===== config.mk =====
export PLATFORM = ihp-sg13g2
export DESIGN_NAME = alu_cmd_sched
export DESIGN_NICKNAME = d
export VERILOG_FILES = /design/src/rtl/alu_pkg.sv /design/src/rtl/alu_sync_fifo.sv /design/src/rtl/alu_cmd_sched.sv
export SDC_FILE = /design/constraint.sdc
export NUM_CORES = 1
export LEC_CHECK = 0
export BUFFER_PORTS_ARGS = -buffer_cell sg13g2_buf_2
export CAP_MARGIN = 20
export CORE_AREA = 35 35 242 245
export DETAILED_ROUTE_END_ITERATION = 7
export DIE_AREA = 0 0 277 280
export SLEW_MARGIN = 20
export SYNTH_ARGS = -nofsm -noshare
export SYNTH_HDL_FRONTEND = slang
export SYNTH_SLANG_ARGS = --single-unit

===== constraint.sdc =====
create_clock -name clk -period 1.2 [get_ports clk]
set_input_delay 0.06 -clock clk [delete_from_list [all_inputs] [get_ports clk]]
set_output_delay 0.06 -clock clk [all_outputs]
set_load 0.01 [all_outputs]

===== src/rtl/alu_pkg.sv =====
// Shared constants and types for the ALU command scheduler and its FIFOs.
package alu_pkg;

  localparam int ALU_OPW  = 8;
  localparam int ALU_RESW = 16;
  localparam int ALU_FNW  = 3;

  // alucon function codes
  localparam logic [ALU_FNW-1:0] FN_ADD  = 3'd0;
  localparam logic [ALU_FNW-1:0] FN_SUB  = 3'd1;
  localparam logic [ALU_FNW-1:0] FN_MUL  = 3'd2;
  localparam logic [ALU_FNW-1:0] FN_XOR  = 3'd3;
  localparam logic [ALU_FNW-1:0] FN_AND  = 3'd4;
  localparam logic [ALU_FNW-1:0] FN_OR   = 3'd5;
  localparam logic [ALU_FNW-1:0] FN_XNOR = 3'd6;
  localparam logic [ALU_FNW-1:0] FN_NAND = 3'd7;

  typedef logic [ALU_FNW-1:0] alu_fn_t;

  // Command FIFO entry: function plus both operands
  typedef struct packed {
    alu_fn_t              fn;
    logic [ALU_OPW-1:0]   op1;
    logic [ALU_OPW-1:0]   op2;
  } alu_cmd_t;

  // Result FIFO entry: function tag plus alucon's raw 16-bit result
  typedef struct packed {
    alu_fn_t              fn;
    logic [ALU_RESW-1:0]  data;
  } alu_res_t;

  localparam int CMD_W = $bits(alu_cmd_t);
  localparam int RES_W = $bits(alu_res_t);

endpackage


===== src/rtl/alu_sync_fifo.sv =====
// Single-clock FIFO with wrap-bit pointers; push when full and pop when
// empty are ignored. Storage is not reset, only the pointers are.
module alu_sync_fifo #(
  parameter int WIDTH = 19,
  parameter int DEPTH = 4
) (
  input  logic             clk,
  input  logic             rst,
  input  logic             push,
  input  logic [WIDTH-1:0] wdata,
  input  logic             pop,
  output logic [WIDTH-1:0] rdata,
  output logic             full,
  output logic             empty
);

  localparam int AW = $clog2(DEPTH);

  logic [AW:0]      wptr_q, wptr_d;
  logic [AW:0]      rptr_q, rptr_d;
  logic [WIDTH-1:0] mem_q [DEPTH];
  logic [WIDTH-1:0] mem_d [DEPTH];
  logic             do_push;
  logic             do_pop;

  // Full when the wrap bits differ and the index bits match
  assign full    = (wptr_q[AW] != rptr_q[AW]) && (wptr_q[AW-1:0] == rptr_q[AW-1:0]);
  assign empty   = (wptr_q == rptr_q);
  assign do_push = push && !full;
  assign do_pop  = pop && !empty;
  assign rdata   = mem_q[rptr_q[AW-1:0]];

  // Next-state for storage and pointers
  always_comb begin
    mem_d  = mem_q;
    wptr_d = wptr_q;
    rptr_d = rptr_q;
    if (do_push) begin
      mem_d[wptr_q[AW-1:0]] = wdata;
      wptr_d                = wptr_q + 1'b1;
    end
    if (do_pop) begin
      rptr_d = rptr_q + 1'b1;
    end
  end

  // Pointer and storage registers
  always_ff @(posedge clk) begin
    if (rst) begin
      wptr_q <= '0;
      rptr_q <= '0;
    end else begin
      wptr_q <= wptr_d;
      rptr_q <= rptr_d;
    end
    mem_q <= mem_d;
  end

endmodule


===== src/rtl/alu_cmd_sched.sv =====
// Issue stage in front of alucon: buffers commands, issues them against a
// result-slot credit, and collects tagged results into an output FIFO.
import alu_pkg::*;

module alu_cmd_sched #(
  parameter int CDEPTH = 4,
  parameter int RDEPTH = 4
) (
  input  logic                clk,
  input  logic                rst,
  input  logic                cmd_valid,
  output logic                cmd_ready,
  input  logic [ALU_OPW-1:0]  cmd_op1,
  input  logic [ALU_OPW-1:0]  cmd_op2,
  input  logic [ALU_FNW-1:0]  cmd_fn,
  output logic                alu_enable,
  output logic [ALU_OPW-1:0]  alu_op1,
  output logic [ALU_OPW-1:0]  alu_op2,
  output logic [ALU_FNW-1:0]  alu_fn,
  input  logic [ALU_RESW-1:0] alu_result,
  input  logic                alu_valid,
  output logic                res_valid,
  input  logic                res_ready,
  output logic [ALU_RESW-1:0] res_data,
  output logic [ALU_FNW-1:0]  res_fn,
  output logic                err
);

  // Handshakes (cmd_* and res_*): a transfer happens at a posedge where
  // valid and ready are both 1. The source holds its payload stable while
  // valid is high and not yet accepted; ready never depends on valid, and
  // cmd_ready is derived only from registered state.

  localparam int UW = $clog2(RDEPTH) + 1;

  // FIFO interface
  alu_cmd_t cmd_wdata, cmd_head;
  alu_res_t res_wdata, res_head;
  logic     cmd_full, cmd_empty;
  logic     res_full, res_empty;
  logic     cmd_push, res_pop;

  // Issue / capture control
  logic     issue;
  logic     capture;
  logic     stray;

  // Registered state
  logic            live_q, live_d;
  logic [UW-1:0]   used_q, used_d;
  alu_fn_t         tag_q [2];
  alu_fn_t         tag_d [2];
  logic [1:0]      tag_cnt_q, tag_cnt_d;
  logic            alu_enable_q, alu_enable_d;
  logic [ALU_OPW-1:0] alu_op1_q, alu_op1_d;
  logic [ALU_OPW-1:0] alu_op2_q, alu_op2_d;
  alu_fn_t         alu_fn_q, alu_fn_d;
  logic            err_q, err_d;

  assign cmd_wdata = '{fn: cmd_fn, op1: cmd_op1, op2: cmd_op2};
  assign cmd_ready = live_q && !cmd_full;
  assign cmd_push  = cmd_valid && cmd_ready;

  // A command may only leave the FIFO when a result slot is reserved for it
  assign issue   = !cmd_empty && (used_q < UW'(RDEPTH));
  assign capture = alu_valid && (tag_cnt_q != 2'd0);
  assign stray   = alu_valid && (tag_cnt_q == 2'd0);

  assign res_wdata = '{fn: tag_q[0], data: alu_result};
  assign res_valid = !res_empty;
  assign res_pop   = res_valid && res_ready;
  // Head is forced to zero while empty so the outputs are defined after reset
  assign res_data  = res_empty ? '0 : res_head.data;
  assign res_fn    = res_empty ? '0 : res_head.fn;

  assign alu_enable = alu_enable_q;
  assign alu_op1    = alu_op1_q;
  assign alu_op2    = alu_op2_q;
  assign alu_fn     = alu_fn_q;
  assign err        = err_q;

  alu_sync_fifo #(
    .WIDTH (CMD_W),
    .DEPTH (CDEPTH)
  ) u_cmd_fifo (
    .clk   (clk),
    .rst   (rst),
    .push  (cmd_push),
    .wdata (cmd_wdata),
    .pop   (issue),
    .rdata (cmd_head),
    .full  (cmd_full),
    .empty (cmd_empty)
  );

  // The credit counter keeps this FIFO from ever being pushed while full
  alu_sync_fifo #(
    .WIDTH (RES_W),
    .DEPTH (RDEPTH)
  ) u_res_fifo (
    .clk   (clk),
    .rst   (rst),
    .push  (capture),
    .wdata (res_wdata),
    .pop   (res_pop),
    .rdata (res_head),
    .full  (res_full),
    .empty (res_empty)
  );

  // Credit counter: reserved = issued but not yet popped downstream
  always_comb begin
    used_d = used_q;
    case ({issue, res_pop})
      2'b10:   used_d = used_q + 1'b1;
      2'b01:   used_d = used_q - 1'b1;
      default: used_d = used_q;
    endcase
  end

  // In-flight tag queue: at most two tags (one issued this edge, one whose
  // result alucon is presenting), so a two-entry shift queue is enough
  always_comb begin
    tag_d     = tag_q;
    tag_cnt_d = tag_cnt_q;
    if (capture) begin
      tag_d[0]  = tag_q[1];
      tag_cnt_d = tag_cnt_d - 2'd1;
    end
    if (issue) begin
      tag_d[tag_cnt_d[0]] = cmd_head.fn;
      tag_cnt_d           = tag_cnt_d + 2'd1;
    end
  end

  // alucon drive: enable pulses on issue, operands hold between issues
  always_comb begin
    alu_enable_d = issue;
    alu_op1_d    = alu_op1_q;
    alu_op2_d    = alu_op2_q;
    alu_fn_d     = alu_fn_q;
    if (issue) begin
      alu_op1_d = cmd_head.op1;
      alu_op2_d = cmd_head.op2;
      alu_fn_d  = cmd_head.fn;
    end
  end

  // Sticky error for a result that no issued command is waiting for;
  // live goes high the first cycle out of reset to open cmd_ready
  always_comb begin
    err_d  = err_q | stray;
    live_d = 1'b1;
  end

  // All scheduler registers
  always_ff @(posedge clk) begin
    if (rst) begin
      live_q       <= 1'b0;
      used_q       <= '0;
      tag_q[0]     <= FN_ADD;
      tag_q[1]     <= FN_ADD;
      tag_cnt_q    <= 2'd0;
      alu_enable_q <= 1'b0;
      alu_op1_q    <= '0;
      alu_op2_q    <= '0;
      alu_fn_q     <= FN_ADD;
      err_q        <= 1'b0;
    end else begin
      live_q       <= live_d;
      used_q       <= used_d;
      tag_q        <= tag_d;
      tag_cnt_q    <= tag_cnt_d;
      alu_enable_q <= alu_enable_d;
      alu_op1_q    <= alu_op1_d;
      alu_op2_q    <= alu_op2_d;
      alu_fn_q     <= alu_fn_d;
      err_q        <= err_d;
    end
  end

  // res_full is implied by the credit scheme; it is kept only for debug visibility
  logic unused_res_full;
  assign unused_res_full = res_full;

endmodule

Yosys cells after proc, flatten, opt, wreduce, memory -nomap -nowiden
Index checks and enable logic that the tools add are counted.
{"block": "word_totals", "ff_bits": 197, "input_bits": 40, "out_inout_bits": 42, "word_cells": 98}
{"block": "op_classes", "addsub": 8, "n_lt_le_gt_ge": 9, "eq_ne": 8, "mux": 23, "bitwise": 6, "n_reduce_logical": 22}
{"cell": "76-bit bitwise mux", "n": 2}
{"cell": "19-bit 2-to-1 mux", "n": 6}
{"cell": "19-bit binary-select mux with 2-bit select", "n": 2}
{"cell": "19-bit demux with 2-bit select", "n": 2}
{"cell": "16-bit 2-to-1 mux", "n": 1}
{"cell": "3-bit by 1-bit adder with 3-bit output (second input constant)", "n": 5}
{"cell": "1-bit logical AND", "n": 15}
{"cell": "3-bit >= comparator (second input constant)", "n": 4}
{"cell": "2-bit NOT with 3-bit output", "n": 4}
{"cell": "3-bit 2-to-1 mux", "n": 3}
{"cell": "6-bit bitwise mux", "n": 1}
{"cell": "3-bit equality test", "n": 2}
{"cell": "3-bit by 1-bit < comparator with 1-bit output (second input constant)", "n": 2}
{"cell": "6-bit 2-to-1 mux", "n": 1}
{"cell": "3-bit one-hot mux with 2 select lines", "n": 1}
{"cell": "2-bit equality test", "n": 2}
{"cell": "1-bit zero test", "n": 4}
{"cell": "2-bit 2-to-1 mux", "n": 2}
{"cell": "2-bit nonzero test", "n": 2}
{"cell": "3-bit demux with 1-bit select", "n": 1}
{"cell": "3-bit < comparator (second input constant)", "n": 1}
{"cell": "3-bit by 1-bit subtractor with 3-bit output (second input constant)", "n": 1}
{"cell": "2-bit by 1-bit adder with 2-bit output (second input constant)", "n": 1}
{"cell": "2-bit by 1-bit equality test with 1-bit output (second input constant)", "n": 1}
{"cell": "9 further kinds", "n": 10}

Logic depth before layout (Yosys ltp)
Gate-level depths: netlist (run 1).
{"block": "logic_depth", "word_depth": 10, "depth_mapped": 8, "mapped_depth_nobuf": 5}

Cells and area by module
A second synthesis (run 1) with hierarchy kept.
{"block": "unflattened", "hier_cells": 641, "hier_area_um2": 16440.2}
{"mod": "alu_sync_fifo", "n_inst": 2, "cells_each": 227, "area_each_um2": 6747.8}
{"mod": "alu_cmd_sched", "n_inst": 1, "cells_each": 187, "area_each_um2": 2944.7}

Worst setup path before layout (run 1)
No wires, ideal clock.
{"block": "synth_timing", "kind": "reg2reg", "from": "register u_res_fifo.wptr_q[1]", "to": "register u_res_fifo.mem_q[73] (netlist bit)", "setup_ns": 0.122, "arrival_ns": 1.030, "t_required_ns": 1.078, "slack_ns": 0.048, "stages_incl_launch_ff": 9, "period_less_slack_ns": 1.152, "path_cell_list": "dfrbpq_1 > buf_8 > xor2_1 > nor3_2 > nor3_2 > nor2b_1 > buf_4 > buf_8 > mux2_1"}
{"block": "synth_between", "elab_chain_len": 6}
{"item": "start, declared", "line_no": "alu_sync_fifo.sv:19", "rtl": "logic [AW:0] wptr_q, wptr_d;"}
{"item": "start signal, assigned", "line_no": "alu_sync_fifo.sv:53", "rtl": "wptr_q <= wptr_d;"}
{"item": "2-bit NOT with 3-bit output (implied by the code)", "line_no": "alu_sync_fifo.sv:39", "rtl": "mem_d[wptr_q[AW-1:0]] = wdata;"}
{"item": "3-bit >= comparator (implied by the code) or 3-bit by 1-bit < comparator with 1-bit output (tied branches)", "line_no": "alu_sync_fifo.sv:39"}
{"item": "1-bit logical AND (implied by the code)", "line_no": "alu_sync_fifo.sv:39"}
{"item": "19-bit 2-to-1 mux (implied by the code)", "line_no": "alu_sync_fifo.sv:39"}
{"item": "19-bit demux with 2-bit select", "line_no": "alu_sync_fifo.sv:39"}
{"item": "76-bit bitwise mux", "line_no": "alu_sync_fifo.sv:39"}
{"item": "end signal, assigned", "line_no": "alu_sync_fifo.sv:56", "rtl": "mem_q <= mem_d;"}
{"item": "end, declared", "line_no": "alu_sync_fifo.sv:21", "rtl": "logic [WIDTH-1:0] mem_q [DEPTH];"}
Parallel ways exist; a longest one is shown, timed or not.
A chain may end at the register's enable or synchronous reset.

Final worst setup path (run 1)
{"block": "layout_timing", "from": "register u_res_fifo.wptr_q[1]", "to": "output res_data[5]"}
{"block": "layout_between", "elab_chain_len": 2}
{"item": "3-bit equality test", "line_no": "alu_sync_fifo.sv:28", "rtl": "assign empty = (wptr_q == rptr_q);"}
{"item": "16-bit 2-to-1 mux", "line_no": "alu_cmd_sched.sv:73", "rtl": "assign res_data = res_empty ? '0 : res_head.data;"}
{"item": "end, declared", "line_no": "alu_cmd_sched.sv:24", "rtl": "output logic [ALU_RESW-1:0] res_data,"}
Every way passes these cells.

==> results of run 1 <==
==> per-layer routing <==
layer / track usage / wire length, microns / vias up
Metal1: - / - / 3163
Metal5: 0 / 3 / -
Metal2: 0.113 / 15200 / 2482
Metal4: 0 / 71 / 2
Metal3: 0.0852 / 13800 / 21
==> power breakdown <==
group / switching (mW) / internal (mW)
logic: 2.17 / 3.58
registers: 0.591 / 11.2
clock network: 2.01 / 3.97
total: 4.77 / 18.8
==> layout make-up <==
class / instances / share of cell area
multi-input cells: 379 / 0.277
inverters: 6 / 0.00147
repair buffers: 259 / 0.152
flip-flops and latches: 197 / 0.436
clock buffers: 49 / 0.0679
clock inverters: 5 / 0.00123
tie cells: 197 / 0.0645
==> synth_stat cells (2+ instances only) <==
| cell type | n |
|---|---|
| xnor2_1 | 9 |
| buf_1 | 20 |
| mux2_1 | 161 |
| nor3_2 | 5 |
| buf_2 | 8 |
| and2_1 | 26 |
| nand2b_1 | 3 |
| xor2_1 | 11 |
| nand2_1 | 46 |
| dfrbpq_1 | 197 |
| a21o_1 | 2 |
| buf_4 | 3 |
| inv_1 | 6 |
| nand3_1 | 7 |
| mux4_1 | 38 |
| nand3b_1 | 3 |
| nor3_1 | 2 |
| nor2_1 | 19 |
| nand4_1 | 5 |
| a21oi_1 | 25 |
| nor2_2 | 2 |
| and3_1 | 2 |
| buf_8 | 14 |
| o21ai_1 | 4 |
| nor2b_1 | 5 |
| buf_16 | 3 |
==> what timing repair did <==
action	CTS	global route
hold buffers	38	0
endpoints found under the setup margin	124	204
pin swaps	17	29
setup buffers	43	52
endpoints found under the hold margin	148	0
gates resized for setup	63	57
==> worst paths after layout <==
path,cells after the start,from,slack [ps],endpoint
min reg2reg,2,err$_SDFF_PP0_,280,err$_SDFF_PP0_
max reg2reg,9,u_res_fifo.wptr_q[1]$_SDFFE_PP0P_,-130,u_res_fifo.mem_q[72]$_DFFE_PP_
max,8,u_res_fifo.wptr_q[1]$_SDFFE_PP0P_,-150,res_data[5]
min,6,cmd_valid,130,u_cmd_fifo.wptr_q[1]$_SDFFE_PP0P_
==> registers in the layout, summed over array words and instances, names as in the netlist <==
register / cells
alu_op2: 8
alu_op1: 8
u_res_fifo.rptr_q: 3
alu_fn: 3
used_q: 3
u_res_fifo.wptr_q: 3
u_cmd_fifo.rptr_q: 3
err: 1
tag_cnt_q: 2
tag_q: 3
alu_enable: 1
res_wdata: 3
live_q: 1
u_cmd_fifo.wptr_q: 3
u_res_fifo.mem_q: 76
u_cmd_fifo.mem_q: 76
==> cell families after synthesis <==
logic type / count (synthesis) / synth area share
multiplexers: 199 / 0.265
flip-flops: 197 / 0.585
AND/OR/NAND/NOR: 128 / 0.0677
buffers and inverters: 54 / 0.0461
AO/OA/AOI/OAI: 32 / 0.0184
XOR/XNOR: 20 / 0.0176
other: 1 / 0.000440
==> critical path, stage by stage (launching register included) <==
cell	delay [ps]
dfrbpq_2	200
buf_8	70
xnor2_1	100
nand3_1	110
buf_2	110
buf_8	90
buf_8	70
and2_2	90
buf_8	80
==> cell usage in the layout, fill, tap and decap left out, drive strengths merged <==
cell type | Yosys | final
buf | 48 | 270
tiehi | 1 | 197
dfrbpq | 197 | 197
mux2 | 161 | 161
nand2 | 47 | 47
mux4 | 38 | 38
dlygate4sd3 | 0 | 38
and2 | 26 | 26
a21oi | 25 | 25
nor2 | 21 | 21
inv | 6 | 11
xor2 | 11 | 11
xnor2 | 9 | 9
nand3 | 7 | 7
nor3 | 7 | 7
nand4 | 5 | 5
nor2b | 5 | 5
o21ai | 4 | 4
nand3b | 3 | 3
nand2b | 3 | 3
and3 | 2 | 2
a21o | 2 | 2
a221oi | 1 | 1
or2 | 1 | 1
and4 | 1 | 1
==> stage by stage <==
stage	hold slack (ps)	util	power (mW)
2_1_floorplan	189	-	15.2
3_3_place_gp	279	0.444	16.6
3_5_place_dp	281	0.444	16.7
4_1_cts	101	0.512	23.3
5_1_grt	91.9	0.525	24.5
6_report	132	0.525	23.5
==> report_table.html, run 1 <==
<table>
<tr><th>Metric</th><th>Value</th></tr>
<tr><th colspan="2">CTS</th></tr>
<tr><td>Root cell of the clock tree</td><td>buf_8</td></tr>
<tr><td>Clk pin slew, worst setup/hold paths</td><td>30 ps</td></tr>
<tr><td>CTS tree</td><td>done</td></tr>
<tr><td>Clock latency of the later-clocked register in the worst-skew pair</td><td>390 ps</td></tr>
<tr><td>CTS buffer count</td><td>49</td></tr>
<tr><td>Total number of H-tree levels</td><td>5</td></tr>
<tr><td>Sink Count</td><td>197</td></tr>
<tr><td>Clock buffer depth</td><td>3</td></tr>
<tr><th colspan="2">Flow run</th></tr>
<tr><td>Number of max-capacitance violations reported</td><td>0</td></tr>
<tr><th colspan="2">Synthesis</th></tr>
<tr><td>Number of distinct library cell variants in the gate-level netlist after synthesis</td><td>31</td></tr>
<tr><td>Library cell occupying the most area in the post-synthesis netlist</td><td>dfrbpq_1</td></tr>
<tr><td>Predominant post-synthesis flop cell</td><td>dfrbpq_1</td></tr>
<tr><td>Synthesized area</td><td>0.0165 sq mm</td></tr>
<tr><td>Syn_area_per_cell</td><td>26.1 sq um</td></tr>
<tr><td>Top area cells in the synthesized netlist</td><td>dfrbpq_1 (58%), mux2_1 (18%), mux4_1 (8.8%)</td></tr>
<tr><td>Synth Warn #</td><td>1</td></tr>
<tr><td>Post-synthesis sequential element count</td><td>197</td></tr>
<tr><td>Number of instances in the synthesized netlist</td><td>631</td></tr>
<tr><td>Fraction of the yosys area taken by sequential cells</td><td>0.585</td></tr>
<tr><td>Post-synth top area share</td><td>0.585</td></tr>
<tr><th colspan="2">Die</th></tr>
<tr><td>Starting utilization of the core area</td><td>0.391</td></tr>
<tr><td>Die Width</td><td>277 microns</td></tr>
<tr><td>Core Region</td><td>0.0422 sq mm</td></tr>
<tr><td>FP Rows</td><td>54</td></tr>
<tr><td>Ports</td><td>82</td></tr>
<tr><td>Die footprint</td><td>0.0776 sq mm</td></tr>
<tr><td>Die Span Y</td><td>280 microns</td></tr>
<tr><td>Inserted tap cell count</td><td>0</td></tr>
<tr><th colspan="2">Placement</th></tr>
<tr><td>DP Area</td><td>0.0188 sq mm</td></tr>
<tr><td>Final weighted congestion in routability-driven placement</td><td>0.505</td></tr>
<tr><td>Port Buffer Count</td><td>81</td></tr>
<tr><td>Detailed-placement wirelength estimate</td><td>21100 microns</td></tr>
<tr><td>Inst Count DP</td><td>940</td></tr>
<tr><td>Post-placement worst setup slack</td><td>-62.4 ps</td></tr>
<tr><th colspan="2">Critical path</th></tr>
<tr><td>Element type at the critical path start</td><td>register</td></tr>
<tr><td>Critical path data arrival time</td><td>1290 ps</td></tr>
<tr><td>Setup CP Type</td><td>reg2out</td></tr>
<tr><td>Top fanout value on the critical path</td><td>5</td></tr>
<tr><td>Required time of the worst setup path</td><td>1140 ps</td></tr>
<tr><td>Endpoint type of the worst setup path</td><td>output pin</td></tr>
<tr><th colspan="2">Route</th></tr>
<tr><td>Routed wire per std cell</td><td>26.6 microns</td></tr>
<tr><td>DRC viols</td><td>0</td></tr>
<tr><td>Number of routed nets with antenna violations</td><td>0</td></tr>
<tr><td>First-pass DRT Iterations</td><td>4</td></tr>
<tr><td>DR iter-0 viols</td><td>152</td></tr>
<tr><td>Via Count</td><td>5668</td></tr>
<tr><td>Overall routed net length</td><td>29000 microns</td></tr>
<tr><td>Average vias per placed instance</td><td>5.19</td></tr>
<tr><th colspan="2">Timing</th></tr>
<tr><td>Setup repair after global routing missed its margin</td><td>yes</td></tr>
<tr><td>Pins over their fanout limit</td><td>1</td></tr>
<tr><td>Period minus WS final</td><td>1350 ps</td></tr>
<tr><td>Setup_tns</td><td>-7610 ps</td></tr>
<tr><td>Final setup skew</td><td>19.4 ps</td></tr>
<tr><td>Hold violation total from the final report</td><td>0</td></tr>
<tr><td>Final setup violation count</td><td>113</td></tr>
<tr><td>Share of the clock period used by the worst path after layout</td><td>1.13</td></tr>
<tr><td>Final Max Tran Viols</td><td>0</td></tr>
<tr><td>Maximum operating frequency</td><td>739 MHz</td></tr>
<tr><td>Slack of the critical path</td><td>-153 ps</td></tr>
<tr><td>Worst slew margin</td><td>0.880</td></tr>
<tr><td>Slew at the pin closest to its max-slew limit</td><td>300 ps</td></tr>
<tr><th colspan="2">Global routing</th></tr>
<tr><td>Total gr overflow</td><td>0</td></tr>
<tr><td>Number of antenna violations at the first check in global routing</td><td>0</td></tr>
<tr><td>Total track usage</td><td>0.0490</td></tr>
<tr><td>Global-route wire length before repair</td><td>44100 microns</td></tr>
<tr><td>Maximum number of pins on one net before global-route repair</td><td>17</td></tr>
<tr><td>Via count of the first global-routing pass</td><td>6432</td></tr>
<tr><th colspan="2">Power and ir drop</th></tr>
<tr><td>Power density normalized to cell area</td><td>1060 mW/mm^2</td></tr>
<tr><td>Maximum vdd ir drop</td><td>8.84 mV</td></tr>
<tr><td>Leak pwr</td><td>1430 nW</td></tr>
<tr><th colspan="2">Final layout</th></tr>
<tr><td>Net count, final</td><td>1129</td></tr>
<tr><td>Multi-input logic area</td><td>0.00613 sq mm</td></tr>
<tr><td>Synth-to-Final Area Change</td><td>34.3%</td></tr>
<tr><td>Antenna diode count</td><td>0</td></tr>
<tr><td>Footprint of the flip-flops and latches</td><td>0.00967 sq mm</td></tr>
<tr><td>Number of non-filler instances in the completed layout</td><td>1092</td></tr>
<tr><td>Post-route cell area</td><td>0.0222 sq mm</td></tr>
<tr><td>Number of fillers in the final layout</td><td>2221</td></tr>
<tr><td>Fraction of final layout cells sized beyond drive strength 1</td><td>0.218</td></tr>
<tr><th colspan="2">Hold path</th></tr>
<tr><td>Class of the worst hold path</td><td>in2reg</td></tr>
<tr><th colspan="2">Status</th></tr>
<tr><td>Failing checks</td><td>max-fanout violations, negative setup slack</td></tr>
<tr><td>Outcome</td><td>finished with violations</td></tr>
</table>
Note: power is estimated with default switching activity, not from simulation.
==> run 2, diff against run 1 <==
--- a/config.mk
+++ b/config.mk
@@ -10,7 +10,7 @@
 export CORE_AREA = 35 35 242 245
 export DETAILED_ROUTE_END_ITERATION = 7
 export DIE_AREA = 0 0 277 280
-export SLEW_MARGIN = 20
+export SLEW_MARGIN = 5
 export SYNTH_ARGS = -nofsm -noshare
 export SYNTH_HDL_FRONTEND = slang
 export SYNTH_SLANG_ARGS = --single-unit
==> constraint.sdc (replaced) <==
create_clock -name clk -period 1.1 [get_ports clk]
set_input_delay 0.055 -clock clk [delete_from_list [all_inputs] [get_ports clk]]
set_output_delay 0.055 -clock clk [all_outputs]
set_load 0.01 [all_outputs]
==> report_table.html, run 2 (synthesis gave the netlist of run 1 again) <==
<table>
<tr><th>Metric</th><th>Value</th></tr>
<tr><th colspan="2">Critical path</th></tr>
<tr><td>Top fanout value on the critical path</td><td>4 (-1)</td></tr>
<tr><td>Critical path data arrival time</td><td>1330 ps (+40 ps)</td></tr>
<tr><td>Required time of the worst setup path</td><td>1040 ps (-100 ps)</td></tr>
<tr><td>Setup slack, reg-to-reg</td><td>-120 ps (about the same)</td></tr>
<tr><td>Setup CP Type</td><td>reg2out</td></tr>
<tr><td>Element type at the critical path start</td><td>register</td></tr>
<tr><td>Endpoint type of the worst setup path</td><td>output pin</td></tr>
<tr><th colspan="2">Power and ir drop</th></tr>
<tr><td>Share of total power consumed by net switching</td><td>0.206 (+0.00362)</td></tr>
<tr><td>Leak pwr</td><td>1430 nW (-0.30%)</td></tr>
<tr><td>Sequential share of power</td><td>0.496 (-0.006)</td></tr>
<tr><td>Part of the total power dissipated in combinational logic</td><td>0.252 (+0.008)</td></tr>
<tr><td>Clock share of power</td><td>0.252 (-0.002)</td></tr>
<tr><td>Maximum vdd ir drop</td><td>22.5 mV (+150%)</td></tr>
<tr><td>Cell-internal power</td><td>20.7 mW (+10%)</td></tr>
<tr><td>Net switching power</td><td>5.37 mW (+13%)</td></tr>
<tr><td>Power density normalized to cell area</td><td>1170 mW/mm^2 (+9.8%)</td></tr>
<tr><th colspan="2">Timing</th></tr>
<tr><td>Maximum operating frequency</td><td>721 MHz</td></tr>
<tr><td>Slew at the pin closest to its max-slew limit</td><td>275 ps (-25.0 ps)</td></tr>
<tr><td>Setup repair after global routing missed its margin</td><td>yes</td></tr>
<tr><td>Hold violation total from the final report</td><td>0 (unchanged)</td></tr>
<tr><td>Period minus WS final</td><td>1390 ps</td></tr>
<tr><td>Setup_tns</td><td>-16730 ps (-9120 ps)</td></tr>
<tr><td>Final Max Tran Viols</td><td>0 (unchanged)</td></tr>
<tr><td>Slack of the critical path</td><td>-286 ps (-133 ps)</td></tr>
<tr><td>Final setup skew</td><td>10.6 ps (-8.72 ps)</td></tr>
<tr><td>Share of the clock period used by the worst path after layout</td><td>1.26</td></tr>
<tr><td>Final setup violation count</td><td>185 (+64%)</td></tr>
<tr><td>Worst slew margin</td><td>0.890 (+0.00996)</td></tr>
<tr><td>Pins over their fanout limit</td><td>1 (unchanged)</td></tr>
<tr><th colspan="2">Placement</th></tr>
<tr><td>Final weighted congestion in routability-driven placement</td><td>0.498 (-1.3%)</td></tr>
<tr><td>Port Buffer Count</td><td>81 (unchanged)</td></tr>
<tr><td>Detailed-placement wirelength estimate</td><td>21300 microns (+0.62%)</td></tr>
<tr><td>Inst Count DP</td><td>959 (+2.0%)</td></tr>
<tr><th colspan="2">Die</th></tr>
<tr><td>Die Span Y</td><td>280 microns (unchanged)</td></tr>
<tr><td>Ports</td><td>82 (unchanged)</td></tr>
<tr><td>Starting utilization of the core area</td><td>0.391 (unchanged)</td></tr>
<tr><td>Core Region</td><td>0.0422 sq mm (unchanged)</td></tr>
<tr><td>Die Width</td><td>277 microns (unchanged)</td></tr>
<tr><td>FP Rows</td><td>54 (unchanged)</td></tr>
<tr><td>Die footprint</td><td>0.0776 sq mm (unchanged)</td></tr>
<tr><td>Inserted tap cell count</td><td>0 (unchanged)</td></tr>
<tr><th colspan="2">Route</th></tr>
<tr><td>DR iter-0 viols</td><td>150 (-1.3%)</td></tr>
<tr><td>First-pass DRT Iterations</td><td>4 (unchanged)</td></tr>
<tr><td>Number of routed nets with antenna violations</td><td>0 (unchanged)</td></tr>
<tr><td>DRC viols</td><td>0 (unchanged)</td></tr>
<tr><td>Sum of Metal3 wire segment lengths after detailed routing</td><td>12400 microns (-10%)</td></tr>
<tr><td>Routed length on Metal4</td><td>115 microns (+62%)</td></tr>
<tr><td>Average vias per placed instance</td><td>5.20 (+0.19%)</td></tr>
<tr><td>Routed wire per std cell</td><td>26.5 microns (-0.35%)</td></tr>
<tr><td>Overall routed net length</td><td>28700 microns (-1.3%)</td></tr>
<tr><td>Metal2 wire length</td><td>16200 microns (+6.8%)</td></tr>
<tr><td>Via Count</td><td>5627 (-0.72%)</td></tr>
<tr><th colspan="2">Status</th></tr>
<tr><td>Outcome</td><td>finished with violations</td></tr>
<tr><td>Failing checks</td><td>max-fanout violations, negative setup slack</td></tr>
<tr><th colspan="2">Global routing</th></tr>
<tr><td>Total track usage</td><td>0.0483 (-0.000649)</td></tr>
<tr><td>Global-route wire length before repair</td><td>43600 microns (-1.2%)</td></tr>
<tr><td>Total gr overflow</td><td>0 (unchanged)</td></tr>
<tr><td>Number of antenna violations at the first check in global routing</td><td>0 (unchanged)</td></tr>
<tr><td>Maximum number of pins on one net before global-route repair</td><td>17 (unchanged)</td></tr>
<tr><td>Via count of the first global-routing pass</td><td>6353 (-1.2%)</td></tr>
<tr><th colspan="2">CTS</th></tr>
<tr><td>Root cell of the clock tree</td><td>buf_8</td></tr>
<tr><td>Total number of H-tree levels</td><td>5 (unchanged)</td></tr>
<tr><td>Clock latency of the later-clocked register in the worst-skew pair</td><td>380 ps (about the same)</td></tr>
<tr><td>CTS tree</td><td>done</td></tr>
<tr><td>Clock buffer depth</td><td>3 (unchanged)</td></tr>
<tr><td>Clk pin slew, worst setup/hold paths</td><td>30 ps (about the same)</td></tr>
<tr><td>CTS buffer count</td><td>49 (unchanged)</td></tr>
<tr><td>Sink Count</td><td>197 (unchanged)</td></tr>
<tr><th colspan="2">Final layout</th></tr>
<tr><td>Number of fillers in the final layout</td><td>2207 (-0.63%)</td></tr>
<tr><td>Largest registers</td><td>u_cmd_fifo.mem_q x76, u_res_fifo.mem_q x76</td></tr>
<tr><td>Fraction of final layout cells sized beyond drive strength 1</td><td>0.242 (+0.0242)</td></tr>
<tr><td>Antenna diode count</td><td>0 (unchanged)</td></tr>
<tr><td>Most frequent cells in the layout</td><td>tiehi (197), dfrbpq_1 (189), mux2_1 (161)</td></tr>
<tr><td>Most common cell after layout, fill and taps aside</td><td>tiehi</td></tr>
<tr><td>Synth-to-Final Area Change</td><td>35.3%</td></tr>
<tr><td>Net count, final</td><td>1118 (-0.97%)</td></tr>
<tr><td>Number of non-filler instances in the completed layout</td><td>1082 (-0.92%)</td></tr>
<tr><th colspan="2">Flow run</th></tr>
<tr><td>Number of max-capacitance violations reported</td><td>0 (unchanged)</td></tr>
<tr><th colspan="2">Hold path</th></tr>
<tr><td>Class of the worst hold path</td><td>in2reg</td></tr>
</table>
[run 2: changes by cell type in the layout (fill, tap and decap cells not counted), sizes merged]
cell,delta
buf,-10
[run 2: power by group through the flow]
stage / Clock (mW) / Combinational [mW] / Sequential, mW
final: 6.56 / 6.57 / 12.9
after global routing: 6.93 / 7.07 / 13.1
after CTS: 6.65 / 5.99 / 12.9
after detailed placement: 0 / 5.49 / 13.0
after global placement: 0 / 5.42 / 13.0
after floorplan: 0 / 3.87 / 12.8
[run 2: critical path, cell delays in order, from the launching register on]
cell      delay (ps)
dfrbpq_2         210
buf_8             80
xnor2_1           90
nand3_1          130
buf_2            120
buf_8             80
buf_8             70
and2_1            90
buf_8             80
[run 2: metal layers]
metal | vias up | GRT usage | part of all wire
Metal5 | - | 0 | 0
Metal4 | 0 | 0 | 0.0040
Metal3 | 26 | 0.0780 | 0.43
Metal2 | 2455 | 0.120 | 0.56
Metal1 | 3146 | - | -
[run 2: worst paths after layout]
check | from | cells past startpoint | end
min reg2reg | err$_SDFF_PP0_ | 2 | err$_SDFF_PP0_
max reg2reg | u_res_fifo.rptr_q[2]$_SDFFE_PP0P_ | 12 | u_res_fifo.wptr_q[0]$_SDFFE_PP0P_
min | cmd_valid | 6 | u_cmd_fifo.wptr_q[0]$_SDFFE_PP0P_
max | u_res_fifo.rptr_q[1]$_SDFFE_PP0P_ | 8 | res_fn[1]
[run 2: timing repair]
item | 4_1_cts | 5_1_grt
setup buffers | 21 | 18
hold buffers | 38 | 0
resized for setup | 48 | 75
endpoints found under the setup margin | 198 | 209
pin swaps | 15 | 32
hold endpoints to repair | 148 | 0
[run 2: final cells by class]
class | instances | area [sq um] | area share
Clock buffer | 50 | 1510 | 0.0677
Multi-Input combinational cell | 379 | 6280 | 0.281
Inverter | 6 | 32.7 | 0.00146
Clock inverter | 5 | 27.2 | 0.00122
Tie cell | 197 | 1430 | 0.0640
Timing Repair Buffer | 248 | 3380 | 0.151
Sequential cell | 197 | 9670 | 0.433
[run 2: metrics by stage]
step	hold WS [ps]	worst slack (ps)	instance area (sq um)	total power, mW	util
final	120	-286	22300	26.0	0.529
after global routing	116	-388	22300	27.1	0.529
after CTS	103	-315	21800	25.6	0.516
after detailed placement	274	-107	19200	18.5	0.454
after global placement	272	-101	19200	18.4	0.454
after floorplan	184	-21.6	18000	16.7	-
==> run 3, diff against run 2 <==
--- a/config.mk
+++ b/config.mk
@@ -7,9 +7,9 @@
 export LEC_CHECK = 0
 export BUFFER_PORTS_ARGS = -buffer_cell sg13g2_buf_2
 export CAP_MARGIN = 20
-export CORE_AREA = 35 35 242 245
+export CORE_AREA = 18 18 225 228
 export DETAILED_ROUTE_END_ITERATION = 7
-export DIE_AREA = 0 0 277 280
+export DIE_AREA = 0 0 243 246
 export SLEW_MARGIN = 5
 export SYNTH_ARGS = -nofsm -noshare
 export SYNTH_HDL_FRONTEND = slang
==> report_table.html, run 3 (synthesis gave the netlist of run 1 again) <==
<table>
<tr><th>Metric</th><th>Value</th></tr>
<tr><th colspan="2">Flow run</th></tr>
<tr><td>Number of max-capacitance violations reported</td><td>0 (unchanged)</td></tr>
<tr><th colspan="2">Final layout</th></tr>
<tr><td>Net count, final</td><td>1127 (+0.81%)</td></tr>
<tr><td>Post-layout util</td><td>0.528 (-0.000922)</td></tr>
<tr><td>Number of fillers in the final layout</td><td>2219 (+0.54%)</td></tr>
<tr><td>Synth-to-Final Area Change</td><td>37.3%</td></tr>
<tr><td>Most common cell after layout, fill and taps aside</td><td>tiehi</td></tr>
<tr><td>Footprint of the flip-flops and latches</td><td>0.00967 sq mm (about the same)</td></tr>
<tr><td>Fraction of final layout cells sized beyond drive strength 1</td><td>0.266 (+0.0234)</td></tr>
<tr><td>Multi-input logic area</td><td>0.00633 sq mm (+0.75%)</td></tr>
<tr><td>Largest registers</td><td>u_cmd_fifo.mem_q x76, u_res_fifo.mem_q x76</td></tr>
<tr><td>Most frequent cells in the layout</td><td>tiehi (197), dfrbpq_1 (186), mux2_1 (161)</td></tr>
<tr><td>Antenna diode count</td><td>0 (unchanged)</td></tr>
<tr><th colspan="2">Status</th></tr>
<tr><td>Outcome</td><td>finished with violations</td></tr>
<tr><td>Failing checks</td><td>max-fanout violations, negative setup slack</td></tr>
<tr><th colspan="2">Timing</th></tr>
<tr><td>Worst slew margin</td><td>0.883 (-0.00738)</td></tr>
<tr><td>Setup_tns</td><td>-24290 ps (-7560 ps)</td></tr>
<tr><td>Final setup skew</td><td>5.56 ps (-5.07 ps)</td></tr>
<tr><td>Setup repair after global routing missed its margin</td><td>yes</td></tr>
<tr><td>Hold_ws</td><td>172 ps (+51.9 ps)</td></tr>
<tr><td>Maximum operating frequency</td><td>692 MHz (-4.1%)</td></tr>
<tr><td>Slew at the pin closest to its max-slew limit</td><td>293 ps (+18.5 ps)</td></tr>
<tr><td>Final setup violation count</td><td>193 (+4.3%)</td></tr>
<tr><td>Slack of the critical path</td><td>-345 ps (-58.8 ps)</td></tr>
<tr><td>Hold violation total from the final report</td><td>0 (unchanged)</td></tr>
<tr><td>Pins over their fanout limit</td><td>1 (unchanged)</td></tr>
<tr><td>Final Max Tran Viols</td><td>0 (unchanged)</td></tr>
<tr><td>Share of the clock period used by the worst path after layout</td><td>1.31 (+0.0535)</td></tr>
<tr><td>Period minus WS final</td><td>1450 ps (+58.8 ps)</td></tr>
<tr><th colspan="2">Critical path</th></tr>
<tr><td>Top fanout value on the critical path</td><td>2 (-2)</td></tr>
<tr><td>Element type at the critical path start</td><td>register</td></tr>
<tr><td>Setup CP Type</td><td>reg2out</td></tr>
<tr><td>Endpoint type of the worst setup path</td><td>output pin</td></tr>
<tr><td>Critical path data arrival time</td><td>1390 ps (+60 ps)</td></tr>
<tr><td>Required time of the worst setup path</td><td>1040 ps (about the same)</td></tr>
<tr><th colspan="2">Die</th></tr>
<tr><td>Inserted tap cell count</td><td>0 (unchanged)</td></tr>
<tr><td>Ports</td><td>82 (unchanged)</td></tr>
<tr><td>Starting utilization of the core area</td><td>0.384 (-0.00621)</td></tr>
<tr><td>Die Span Y</td><td>246 microns (-12%)</td></tr>
<tr><td>Die Width</td><td>243 microns (-12%)</td></tr>
<tr><td>Core Region</td><td>0.0429 sq mm (+1.6%)</td></tr>
<tr><td>FP Rows</td><td>55 (+1.9%)</td></tr>
<tr><td>Die footprint</td><td>0.0598 sq mm (-23%)</td></tr>
<tr><th colspan="2">Route</th></tr>
<tr><td>Number of routed nets with antenna violations</td><td>0 (unchanged)</td></tr>
<tr><td>DRC viols</td><td>0 (unchanged)</td></tr>
<tr><td>Routed wire per std cell</td><td>24.7 microns (-6.7%)</td></tr>
<tr><td>Average vias per placed instance</td><td>5.13 (-1.3%)</td></tr>
<tr><td>Overall routed net length</td><td>27000 microns (-5.9%)</td></tr>
<tr><td>First-pass DRT Iterations</td><td>4 (unchanged)</td></tr>
<tr><td>Via Count</td><td>5603 (-0.43%)</td></tr>
<tr><td>DR iter-0 viols</td><td>157 (+4.7%)</td></tr>
<tr><th colspan="2">CTS</th></tr>
<tr><td>CTS tree</td><td>done</td></tr>
<tr><td>Root cell of the clock tree</td><td>buf_8</td></tr>
<tr><td>Clock latency of the later-clocked register in the worst-skew pair</td><td>370 ps (about the same)</td></tr>
<tr><td>Clock buffer depth</td><td>3 (unchanged)</td></tr>
<tr><td>CTS buffer count</td><td>49 (unchanged)</td></tr>
<tr><td>Total number of H-tree levels</td><td>5 (unchanged)</td></tr>
<tr><td>Sink Count</td><td>197 (unchanged)</td></tr>
<tr><td>Clk pin slew, worst setup/hold paths</td><td>30 ps (about the same)</td></tr>
<tr><th colspan="2">Power and ir drop</th></tr>
<tr><td>Design Power</td><td>26.3 mW (+0.93%)</td></tr>
<tr><td>Maximum vdd ir drop</td><td>16.7 mV (-26%)</td></tr>
<tr><td>Leak pwr</td><td>1460 nW (+2.4%)</td></tr>
<tr><td>Power density normalized to cell area</td><td>1160 mW/mm^2 (-0.50%)</td></tr>
<tr><th colspan="2">Global routing</th></tr>
<tr><td>Number of antenna violations at the first check in global routing</td><td>0 (unchanged)</td></tr>
<tr><td>Total track usage</td><td>0.0601 (+0.0118)</td></tr>
<tr><td>Global-route wire length before repair</td><td>42400 microns (-2.8%)</td></tr>
<tr><td>Via count of the first global-routing pass</td><td>6415 (+0.98%)</td></tr>
<tr><td>Total gr overflow</td><td>0 (unchanged)</td></tr>
<tr><td>Maximum number of pins on one net before global-route repair</td><td>17 (unchanged)</td></tr>
<tr><th colspan="2">Placement</th></tr>
<tr><td>Post-placement worst setup slack</td><td>-94.7 ps (+11.9 ps)</td></tr>
<tr><td>Port Buffer Count</td><td>81 (unchanged)</td></tr>
<tr><td>Detailed-placement wirelength estimate</td><td>19800 microns (-7.1%)</td></tr>
<tr><td>Final weighted congestion in routability-driven placement</td><td>0.486 (-2.5%)</td></tr>
<tr><th colspan="2">Hold path</th></tr>
<tr><td>Class of the worst hold path</td><td>in2reg</td></tr>
</table>
==> run 3: cell types whose count changed in the layout (fill, tap and decap cells not counted), moves of 3 or more <==
cell / previous run / this run
dfrbpq_1: 189 / 186
nand2_1: 18 / 10
buf_2: 95 / 102
buf_1: 64 / 60
nand2_2: 29 / 37
a21oi_1: 12 / 8
dfrbpq_2: 8 / 11
buf_16: 28 / 32
a21oi_2: 13 / 17
==> run 3: worst max-delay path, cell delays in order, from the launching register on <==
cell and delay, ps:
dfrbpq_2 180, buf_1 80, xnor2_1 120, buf_1 110
nand3_1 100, buf_2 120, buf_8 80, buf_8 70
and2_1 80, buf_2 80
==> run 3: repair_timing <==
item	in CTS	in global routing
setup endpoints to repair	166	214
gates resized for setup	70	86
setup buffers	33	17
pin swaps	31	29
hold buffers	38	0
endpoints found under the hold margin	148	0
==> run 3: cell type report <==
| cell class | count | share of cell area |
|---|---|---|
| tie | 197 | 0.0631 |
| sequential | 197 | 0.427 |
| inverter | 6 | 0.00144 |
| clock buffer | 51 | 0.0671 |
| multi-input combinational | 379 | 0.279 |
| timing repair buffer | 257 | 0.161 |
| clock inverter | 5 | 0.00120 |
==> run 3: power breakdown <==
| group | switching, mW | internal [mW] |
|---|---|---|
| clock | 2.17 | 4.35 |
| combinational | 2.49 | 4.33 |
| sequential | 0.694 | 12.2 |
| total | 5.36 | 20.9 |
==> run 3: final timing paths <==
kind	startpoint	endpoint	slack (ps)	cells after the start
worst max-delay path	u_res_fifo.rptr_q[1]$_SDFFE_PP0P_	res_data[5]	-350	9
worst min-delay path	cmd_valid	u_cmd_fifo.wptr_q[2]$_SDFFE_PP0P_	170	6
worst max register to register	u_res_fifo.rptr_q[1]$_SDFFE_PP0P_	u_res_fifo.mem_q[69]$_DFFE_PP_	-260	9
worst min register to register	err$_SDFF_PP0_	err$_SDFF_PP0_	290	2
==> run 3: stage by stage <==
step	area [sq um]	cells
2_1_floorplan	18000	827
3_3_place_gp	19200	966
3_5_place_dp	19200	966
4_1_cts	22100	1093
5_1_grt	22600	1092
6_report	22600	1092
==> run 3: per-layer routing <==
| metal | global-route usage | up-vias | routed length (microns) | part of all wire |
|---|---|---|---|---|
| Metal1 | - | 3172 | - | - |
| Metal2 | 0.144 | 2400 | 15200 | 0.56 |
| Metal5 | 0 | - | 0 | 0 |
| Metal4 | 0 | 0 | 187 | 0.0069 |
| Metal3 | 0.100 | 31 | 11600 | 0.43 |
